<file path="config.mk">
export PLATFORM = asap7
export DESIGN_NAME = spike_map_collector
export DESIGN_NICKNAME = d
export VERILOG_FILES = /design/src/rtl/snn_pkg.sv /design/src/rtl/spike_packet_decode.sv /design/src/rtl/spike_map_collector.sv
export SDC_FILE = /design/constraint.sdc
export NUM_CORES = 1
export LEC_CHECK = 0
export ABC_AREA = 0
export CORE_MARGIN = 1
export CORE_UTILIZATION = 65
export CORNER = WC
export DETAILED_ROUTE_END_ITERATION = 16
export DONT_BUFFER_PORTS = 1
export PLACE_DENSITY = 0.9
export SLEW_MARGIN = 5
export SYNTH_ARGS = -nofsm -noshare
export SYNTH_HDL_FRONTEND = slang
export SYNTH_HIERARCHICAL = 1
export SYNTH_MINIMUM_KEEP_SIZE = 0
export SYNTH_SLANG_ARGS = --single-unit
</file>
<file path="constraint.sdc">
# times in ps, capacitances in fF
create_clock -name clk -period 773 [get_ports clk]
set_input_delay 38.65 -clock clk [delete_from_list [all_inputs] [get_ports clk]]
set_output_delay 38.65 -clock clk [all_outputs]
set_load 1 [all_outputs]
</file>
<file path="src/rtl/snn_pkg.sv">
// Shared packet layout, constants and FSM state type for the spike map collector.
// Drain packets are built here so every producer agrees on the field layout.
package snn_pkg;

    localparam int PKT_W    = 64;
    localparam int ROW_BITS = 21;

    localparam int DEST_HI = 63;
    localparam int DEST_LO = 60;
    localparam int SRC_HI  = 59;
    localparam int SRC_LO  = 56;
    localparam int TYPE_HI = 55;
    localparam int TYPE_LO = 54;
    localparam int TS_HI   = 35;
    localparam int TS_LO   = 32;
    localparam int ROW_HI  = 31;
    localparam int ROW_LO  = 27;
    localparam int X_HI    = 9;
    localparam int X_LO    = 5;
    localparam int Y_HI    = 4;
    localparam int Y_LO    = 0;

    localparam logic [1:0] OUT_SPIKE_TYPE = 2'b11;
    localparam logic [9:0] DONE_ADDR      = 10'h3FF;
    localparam logic [4:0] END_ROW        = 5'h1F;

    typedef enum logic [1:0] {
        ST_COLLECT,
        ST_DRAIN,
        ST_END,
        ST_CLEAR
    } collector_state_t;

    function automatic logic [PKT_W-1:0] make_drain_pkt(
        input logic [3:0]          dest,
        input logic [3:0]          src,
        input logic [3:0]          ts,
        input logic [4:0]          row,
        input logic [ROW_BITS-1:0] bits
    );
        logic [PKT_W-1:0] p;
        p                   = '0;
        p[DEST_HI:DEST_LO]  = dest;
        p[SRC_HI:SRC_LO]    = src;
        p[TYPE_HI:TYPE_LO]  = OUT_SPIKE_TYPE;
        p[TS_HI:TS_LO]      = ts;
        p[ROW_HI:ROW_LO]    = row;
        p[ROW_BITS-1:0]     = bits;
        return p;
    endfunction

endpackage

</file>
<file path="src/rtl/spike_packet_decode.sv">
// Combinational classification of an incoming adder packet into spike / done / malformed.
module spike_packet_decode
    import snn_pkg::*;
#(
    parameter logic [3:0] MY_ADDR = 4'b1010,
    parameter int         MAP_X   = 21,
    parameter int         MAP_Y   = 21
) (
    input  logic [PKT_W-1:0] pkt,
    output logic             is_spike,
    output logic             is_done,
    output logic             is_bad,
    output logic [4:0]       x,
    output logic [4:0]       y
);

    logic hdr_ok;
    logic coord_ok;
    logic unused_bits;

    // Source and padding fields carry no meaning for classification.
    assign unused_bits = ^{pkt[SRC_HI:SRC_LO], pkt[TYPE_LO-1:X_HI+1]};

    always_comb begin
        x        = pkt[X_HI:X_LO];
        y        = pkt[Y_HI:Y_LO];
        hdr_ok   = (pkt[DEST_HI:DEST_LO] == MY_ADDR) && (pkt[TYPE_HI:TYPE_LO] == OUT_SPIKE_TYPE);
        is_done  = hdr_ok && (pkt[X_HI:Y_LO] == DONE_ADDR);
        coord_ok = (int'(x) < MAP_X) && (int'(y) < MAP_Y);
        is_spike = hdr_ok && !is_done && coord_ok;
        is_bad   = !is_done && !is_spike;
    end

endmodule

</file>
<file path="src/rtl/spike_map_collector.sv">
// Collects one spike map per timestep from the adders and drains it row by row to memory.
// Optional build macro SPIKE_SKIP_EMPTY_ROWS_EN: drain skips all-zero rows (END always sent).
module spike_map_collector
    import snn_pkg::*;
#(
    parameter logic [3:0] MY_ADDR       = 4'b1010,
    parameter logic [3:0] MEM_ADDR      = 4'b0000,
    parameter int         NUM_ADDERS    = 7,
    parameter int         MAP_X         = 21,
    parameter int         MAP_Y         = 21,
    parameter int         NUM_TIMESTEPS = 10,
    parameter int         WIDTH         = 64
) (
    input  logic             clk,
    input  logic             rst_n,
    input  logic             in_valid,
    output logic             in_ready,
    input  logic [WIDTH-1:0] in_data,
    output logic             out_valid,
    input  logic             out_ready,
    output logic [WIDTH-1:0] out_data,
    output logic [3:0]       timestep,
    output logic             err
);

    localparam int DCW = $clog2(NUM_ADDERS + 1);
`ifdef SPIKE_SKIP_EMPTY_ROWS_EN
    localparam bit SKIP_EMPTY = 1'b1;
`else
    localparam bit SKIP_EMPTY = 1'b0;
`endif

    collector_state_t state_q, state_d;
    logic [MAP_Y-1:0] map_q [MAP_X];
    logic [MAP_Y-1:0] map_d [MAP_X];
    logic [4:0]       row_q, row_d, row_next;
    logic [DCW-1:0]   done_cnt_q, done_cnt_d;
    logic [3:0]       ts_q, ts_d;
    logic             err_q, err_d;
    logic             in_ready_q, in_ready_d;
    logic             out_valid_q, out_valid_d;
    logic [WIDTH-1:0] out_data_q, out_data_d;

    logic             accept;
    logic             is_spike, is_done, is_bad;
    logic [4:0]       sx, sy;

    spike_packet_decode #(
        .MY_ADDR (MY_ADDR),
        .MAP_X   (MAP_X),
        .MAP_Y   (MAP_Y)
    ) u_decode (
        .pkt      (in_data),
        .is_spike (is_spike),
        .is_done  (is_done),
        .is_bad   (is_bad),
        .x        (sx),
        .y        (sy)
    );

    assign accept   = in_valid && in_ready_q;
    assign row_next = row_q + 5'd1;

    always_comb begin
        state_d     = state_q;
        map_d       = map_q;
        row_d       = row_q;
        done_cnt_d  = done_cnt_q;
        ts_d        = ts_q;
        err_d       = err_q;
        out_valid_d = out_valid_q;
        out_data_d  = out_data_q;

        unique case (state_q)
            ST_COLLECT: begin
                if (accept) begin
                    if (is_bad) begin
                        err_d = 1'b1;
                    end else if (is_spike) begin
                        map_d[sx][sy] = 1'b1;
                    end else if (is_done) begin
                        if (done_cnt_q == DCW'(NUM_ADDERS - 1)) begin
                            done_cnt_d  = '0;
                            row_d       = '0;
                            state_d     = ST_DRAIN;
                            out_valid_d = !SKIP_EMPTY || (|map_q[0]);
                            out_data_d  = make_drain_pkt(MEM_ADDR, MY_ADDR, ts_q, 5'd0, map_q[0]);
                        end else begin
                            done_cnt_d = done_cnt_q + 1'b1;
                        end
                    end
                end
            end
            ST_DRAIN: begin
                // An invisible (skipped) row advances without waiting for a handshake.
                if (!out_valid_q || out_ready) begin
                    if (row_q == 5'(MAP_X - 1)) begin
                        state_d     = ST_END;
                        out_valid_d = 1'b1;
                        out_data_d  = make_drain_pkt(MEM_ADDR, MY_ADDR, ts_q, END_ROW, '0);
                    end else begin
                        row_d       = row_next;
                        out_valid_d = !SKIP_EMPTY || (|map_q[row_next]);
                        out_data_d  = make_drain_pkt(MEM_ADDR, MY_ADDR, ts_q, row_next, map_q[row_next]);
                    end
                end
            end
            ST_END: begin
                if (out_ready) begin
                    state_d     = ST_CLEAR;
                    out_valid_d = 1'b0;
                    out_data_d  = '0;
                end
            end
            ST_CLEAR: begin
                for (int i = 0; i < MAP_X; i++) begin
                    map_d[i] = '0;
                end
                ts_d    = (ts_q == 4'(NUM_TIMESTEPS - 1)) ? 4'd0 : ts_q + 4'd1;
                row_d   = '0;
                state_d = ST_COLLECT;
            end
            default: state_d = ST_COLLECT;
        endcase

        in_ready_d = (state_d == ST_COLLECT);
    end

    always_ff @(posedge clk or negedge rst_n) begin
        if (!rst_n) begin
            state_q     <= ST_COLLECT;
            row_q       <= '0;
            done_cnt_q  <= '0;
            ts_q        <= '0;
            err_q       <= 1'b0;
            in_ready_q  <= 1'b0;
            out_valid_q <= 1'b0;
            out_data_q  <= '0;
            for (int i = 0; i < MAP_X; i++) begin
                map_q[i] <= '0;
            end
        end else begin
            state_q     <= state_d;
            row_q       <= row_d;
            done_cnt_q  <= done_cnt_d;
            ts_q        <= ts_d;
            err_q       <= err_d;
            in_ready_q  <= in_ready_d;
            out_valid_q <= out_valid_d;
            out_data_q  <= out_data_d;
            for (int i = 0; i < MAP_X; i++) begin
                map_q[i] <= map_d[i];
            end
        end
    end

    assign in_ready  = in_ready_q;
    assign out_valid = out_valid_q;
    assign out_data  = out_data_q;
    assign timestep  = ts_q;
    assign err       = err_q;

endmodule

</file>
# Word level (Yosys, flattened, before mapping)

Cells that the tools add are included.

Add/sub/neg operators: 3
Magnitude comparators: 7
Eq/ne operators: 18
Mux-type cells: 47
Bitwise gates (word level): 5
Reductions and logical operators: 23

Operators with widths:

| operator                                                                      | count |
|---|---|
| 441-bit two-way mux                                                           | 3 |
| 441-bit case mux with 2 select lines                                          | 1 |
| 64-bit two-way mux                                                            | 7 |
| 441-bit bitwise OR                                                            | 1 |
| 64-bit case mux with 3 select lines                                           | 1 |
| 21-bit binary-select mux with 5-bit select                                    | 1 |
| 21-bit demux with 5-bit select                                                | 1 |
| 21-bit two-way mux                                                            | 3 |
| 5-bit two-way mux                                                             | 7 |
| 32-bit two-way mux                                                            | 1 |
| 2-bit != test (second input constant)                                         | 9 |
| 2-bit two-way mux                                                             | 8 |
| 8-bit AND reduction                                                           | 2 |
| 5-bit case mux with 3 select lines                                            | 1 |
| 6-bit >= comparator (second input constant)                                   | 2 |
| 5-bit inverter with 6-bit output                                              | 2 |
| 10-bit == test (second input constant)                                        | 1 |
| 5-bit less-than comparator (second input constant)                            | 2 |
| 1-bit logical AND                                                             | 9 |
| 4-bit == test (second input constant)                                         | 2 |
| 1-bit two-way mux                                                             | 8 |
| 2-bit case mux with 4 select lines                                            | 1 |
| 2-bit == test (second input constant)                                         | 3 |
| 5-bit by 6-bit less-than comparator with 1-bit output (second input constant) | 1 |
| other kinds (21)                                                              | 26 |

Bits in registers: 522
Bits of input ports: 68
Output and inout port bits: 71
Logic and storage cells: 132

# Longest topological paths before layout

Depth in word-level cells: 12
Depth in mapped cells: 12
Mapped depth without buffers: 9

# Cells and area by module

Netlist, hierarchy kept.

By module, submodules not included:

| module              | instances | cells an instance | area an instance (µm²) | sequential area each (µm²) |
|---|---|---|---|---|
| spike_map_collector | 1         | 2556              | 394.345                | 184.991 |
| spike_packet_decode | 1         | 25                | 2.187                  | 0.000 |

# Least setup slack after synthesis

OpenSTA, ideal clock, no wires.

Kind: input -> register
Start: in in_data[2]
End: reg out_data_q[30], in the netlist out_data[30]
Library setup time: 34.8 ps
Data arrival time: 528.7 ps
Data required time: 738.2 ps
Setup slack: 209.5 ps
Cell stages on the path: 11
Buffers on the path: 2
Cells stage by stage: OA211x2 -> OR4x1 -> AO21x2 -> INVx1 -> AND5x1 -> AO21x2 -> AND3x1 -> BUFx3 -> BUFx3 -> OA211x2 -> AO21x1

Cells in the longest elaborated chain, start to end: 9
Elaborated cells between the ends (all ways): 13
Classes of those cells: order compare (1); eq/ne (4); reduce/logical (8)

RTL lines:

| element                                                                            | RTL line                   | RTL |
|---|---|---|
| start: declaration                                                                 | spike_map_collector.sv:18  | `input logic [WIDTH-1:0] in_data,` |
| parallel branches: the longest is 6 deep, another holds 5-bit less-than comparator | -                          |  |
| 1-bit logical AND (*)                                                              | spike_packet_decode.sv:31  | `is_bad = !is_done && !is_spike;` |
| net is_bad                                                                         | spike_map_collector.sv:45  | `logic is_spike, is_done, is_bad;` |
| 2-bit != test (no source line) (*)                                                 | -                          |  |
| 8-bit AND reduction (no source line) (*)                                           | -                          |  |
| end signal: assignment                                                             | spike_map_collector.sv:150 | `out_data_q <= out_data_d;` |
| end: declaration                                                                   | spike_map_collector.sv:42  | `logic [WIDTH-1:0] out_data_q, out_data_d;` |

Mark *: on every way through the listed nets, which the timed path passes.
A chain may end at the register's enable or synchronous reset.

# Worst setup path after layout

Start: reg row_q[0]
End: reg out_data_q[3], in the netlist out_data[3]

Cells in the longest elaborated chain, start to end: 8
Elaborated cells between the ends (all ways): 9
Classes of those cells: add/sub (1); eq/ne (1); mux (6); bitwise (1)

RTL lines:

| element                                                | RTL line                   | RTL |
|---|---|---|
| start: declaration                                     | spike_map_collector.sv:36  | `logic [4:0] row_q, row_d, row_next;` |
| start signal: assignment                               | spike_map_collector.sv:144 | `row_q <= row_d;` |
| 5-bit by 1-bit adder with 5-bit output                 | spike_map_collector.sv:62  | `assign row_next = row_q + 5'd1;` |
| 5-bit inverter with 6-bit output (implied by the code) | spike_map_collector.sv:104 | `out_data_d = make_drain_pkt(MEM_ADDR, MY_ADDR, ts_q, row_next, map_q[row_next]);` |
| 21-bit binary-select mux with 5-bit select             | spike_map_collector.sv:104 |  |
| 21-bit two-way mux (implied by the code) (2 in a row)  | spike_map_collector.sv:104 |  |
| 32-bit two-way mux (*)                                 | spike_map_collector.sv:97  | `if (row_q == 5'(MAP_X - 1)) begin` |
| 64-bit two-way mux (*)                                 | spike_map_collector.sv:96  | `if (!out_valid_q \|\| out_ready) begin` |
| 64-bit case mux with 3 select lines (*)                | spike_map_collector.sv:74  | `unique case (state_q)` |

Every way passes the cells marked *; elsewhere a longest branch is shown, timed or not. The select of a mux whose other input is x is not followed.

==> impl_results.md <==
- Number of cells on the worst reg-to-reg path: 8
- Critical Path RT: between 800 and 900 ps
- Warnings, synthesis: 33
- RSZ-0062 raised after global routing: no
- Overall global routing resource usage: between 10% and 20%
- CTS H-tree depth: 1
- First-pass GRT wire length: around 14,000 um
- Min-delay worst type: input port to flop
- IR drop worst, VDD: 0.00293 V
- Worst-skew pair later-pin latency: 145 ps
- Run status: complete, no violations
- Post-CTS clock slew at the launch and capture registers of the worst setup and hold paths: around 24 ps
- Die Wd: between 20 and 30 um
- IO buf count: 0
- Number of endpoints with negative hold slack in the final report: 0
- Max-capacitance violation count: 0
- Final critical delay including setup and external delays: between 600 and 700 ps
- Wire length on M3: roughly 4500 um
- Num CTS Buffers: 27
- Fraction of final layout cells with drive strength greater than 1: a little under two fifths
- Portion of the post-synthesis area used by sequential elements: 46.7%
- Die Y: 26.7 um
- Pin slew with the least headroom to its limit: ~290 ps
- Boundary pin count: roughly 140
- Bufs on Longest Clock Path: 3
- Total length of routed wires: 8980 um
- Number of cells produced by synthesis: about 2,600
- Dpl hpwl: ~5500 um
- Detailed Route Iter0 Violations: between 900 and 1,000
- Leak pwr: ~4000 nW
- Type of element capturing the critical path: flop
- Worst endpoint data arrival time: 749 ps
- Critical path class: flop to flop
- Share of the cycle needed by the critical path after routing: between 80% and 90%
- Routed via count divided by cell count: approximately 8.5
- Worst slew margin: between 10% and 20%
- Largest driver fanout on the critical path: 84
- Cell area power density: between 7000 and 8000 nW/um2
- Worst Slack Setup Final: around 120 ps
- Initial standard-cell utilization of the core: approximately 66%
- Number of max-slew violations in the final report: 0
- Post-route ant nets: 0
- Sum of routed wire segments on M2: ~2400 um
- Clock tree from TritonCTS: built
- Die Footprint: 713 um2
- Highest signal layer in the routed design: M6
- Overflow left after global routing: 0
- Clock Skews: ~15 ps
- Global placement routability congestion: 0.594
- Post-Synthesis Cell Area: roughly 400 um2
- Post-Place Worst Slack: approximately 140 ps
- Pin count of the biggest net entering global routing: 290
- FP Rows: between 90 and 100
- Number of clock sinks: a little under 500
- Final antenna diode count: 0
- Max frequency: between 1500 and 2000 MHz
- Final non-filler cell total: between 3,000 and 4,000
- Register bit count reported by yosys: ~490
- Number of cells upsized or downsized after cts: 0
- Number of distinct standard cells referenced by the synthesized netlist: 40
- Drt pass-1 iters: 4
- Hold depth: 5
- Setup total negative slack: 0 ps
- Fill cell count: 2,579
- Residual DRC: 0
- Critical Path Source Type: flop
- M4 Wirelength: 1850 um
- Routed wire length per instance: 2.86 um
- Clk Tree Root Cell: BUFx8
- Number of global-route vias before repair: 24,400
- # placed instances: between 3,000 and 4,000
- Post-layout nets: between 3,000 and 4,000
- Synth-to-Final Area Change: 6.31%
- Std-Cell Core Area: around 610 um2
- Via Count: ~27,000
- Avg Cell Area, Syn: roughly 0.15 um2
- Final setup vio count: 0
critical path, cell delays in order, from the launching register on:
cell and delay (ps):
DFFASRHQNx1 107, BUFx5 89, INVx1 32, AND2x2 42
BUFx5 85, AO32x1 82, AO21x1 37, OA33x2 63
AOI221x1 26
metrics by stage:
step / instance area (um2) / utilization (%) / hold WS [ps] / power (mW)
2_1_floorplan: 419 / - / 10.4 / 2.43
3_3_place_gp: 407 / 67.2 / 13.8 / 2.55
3_5_place_dp: 407 / 67.2 / 13.8 / 2.59
4_1_cts: 421 / 69.5 / 0.115 / 3.03
5_1_grt: 422 / 69.7 / 1.99 / 3.13
6_report: 422 / 69.7 / 7.43 / 3.05
cell usage after synthesis, drive strengths merged:
library cell | n | area [um2]
AND2 | 207 | 18.1
AND3 | 32 | 2.80
AND4 | 6 | 0.627
AND5 | 2 | 0.233
AO21 | 227 | 19.9
AO32 | 86 | 10.0
AOI21 | 18 | 2.10
AOI211 | 21 | 3.67
AOI22 | 1 | 0.146
AOI221 | 21 | 4.29
BUF | 297 | 25.0
DFFASRHQN | 488 | 185
INV | 82 | 3.60
NAND2 | 25 | 2.25
NAND3 | 2 | 0.321
NOR2 | 433 | 51.9
OA21 | 430 | 43.9
OA211 | 45 | 5.25
OA33 | 21 | 3.06
OAI21 | 28 | 3.27
OAI22 | 1 | 0.146
OR2 | 19 | 2.36
OR3 | 62 | 5.42
OR4 | 8 | 0.846
OR5 | 11 | 1.28
TIEHI | 1 | 0.0437
TIELO | 1 | 0.0437
XNOR2 | 5 | 0.802
XOR2 | 1 | 0.160
power breakdown:
group | leakage [nW] | switching [mW] | internal [mW] | total (mW)
Clock | 246 | 0.205 | 0.235 | 0.441
Combinational | 2420 | 0.666 | 0.705 | 1.37
Sequential | 1330 | 0.175 | 1.06 | 1.24
layer usage:
metal	vias to the layer above	track usage, %
M3	2927	31.5
M2	14600	37.1
M4	171	3.82
M7	-	0
M5	6	1.87
M6	0	0
M1	8975	-
state kept, by name, summed over array words and instances (netlist names):
register	cells
err	1
in_ready	1
timestep	4
done_cnt_q	3
state_q	2
map_q	441
row_q	5
out_data	31
path summary, 6_finish.rpt:
check | startpoint | to | slack (ps)
setup / recovery | row_q[0] | out_data[3] | 123
hold / removal | out_ready | out_data[57] | 7
setup reg to reg | row_q[0] | out_data[3] | 123
hold reg to reg | timestep[3] | timestep[3] | 83
max in group asynchronous | rst_n | map_q[103] | 393
min in group asynchronous | rst_n | map_q[145] | 18
layout make-up:
cell class,count,area (um2),share of cell area [%]
clock buffers,42,10.8,2.57
clock inverters,7,0.977,0.232
inverters,82,3.69,0.875
multi-input cells,1712,183,43.4
flip-flops and latches,488,185,43.9
well taps,182,5.31,1.26
tie cells,518,22.7,5.37
repair buffers,105,10.2,2.42
what timing repair did:
action	4_1_cts	5_1_grt
setup endpoints to repair	0	0
setup buffers	0	0
hold buffers	30	2
hold endpoints to repair	375	77
cells in the final DEF, fill, tap and decap left out, drive strengths merged:
cell / instances
OA33: 21
AOI211: 21
OR4: 8
OR3: 62
XOR2: 1
AOI221: 21
AND2: 207
AND3: 32
DFFASRHQN: 488
AO21: 227
TIELO: 30
AND5: 2
AO32: 86
CKINVDC: 1
OA211: 45
XNOR2: 5
TIEHI: 488
BUF: 147
NOR2: 433
OR5: 11
AOI21: 18
OAI22: 1
OA21: 430
NAND3: 2
NAND2: 25
AOI22: 1
OR2: 19
AND4: 6
INV: 88
OAI21: 28
cells by family (layout without fill, tap and decap cells):
logic type	count (synthesis)	after routing	synth area share, %
AOI/OAI and AO/OA	899	899	24.1
buffers and inverters	379	236	7.22
DFF	488	488	46.7
and+or+nand+nor	807	807	21.7
other	2	518	0.0221
xor gates and xnor gates	6	6	0.243
Note: power is estimated with default switching activity, not from simulation.
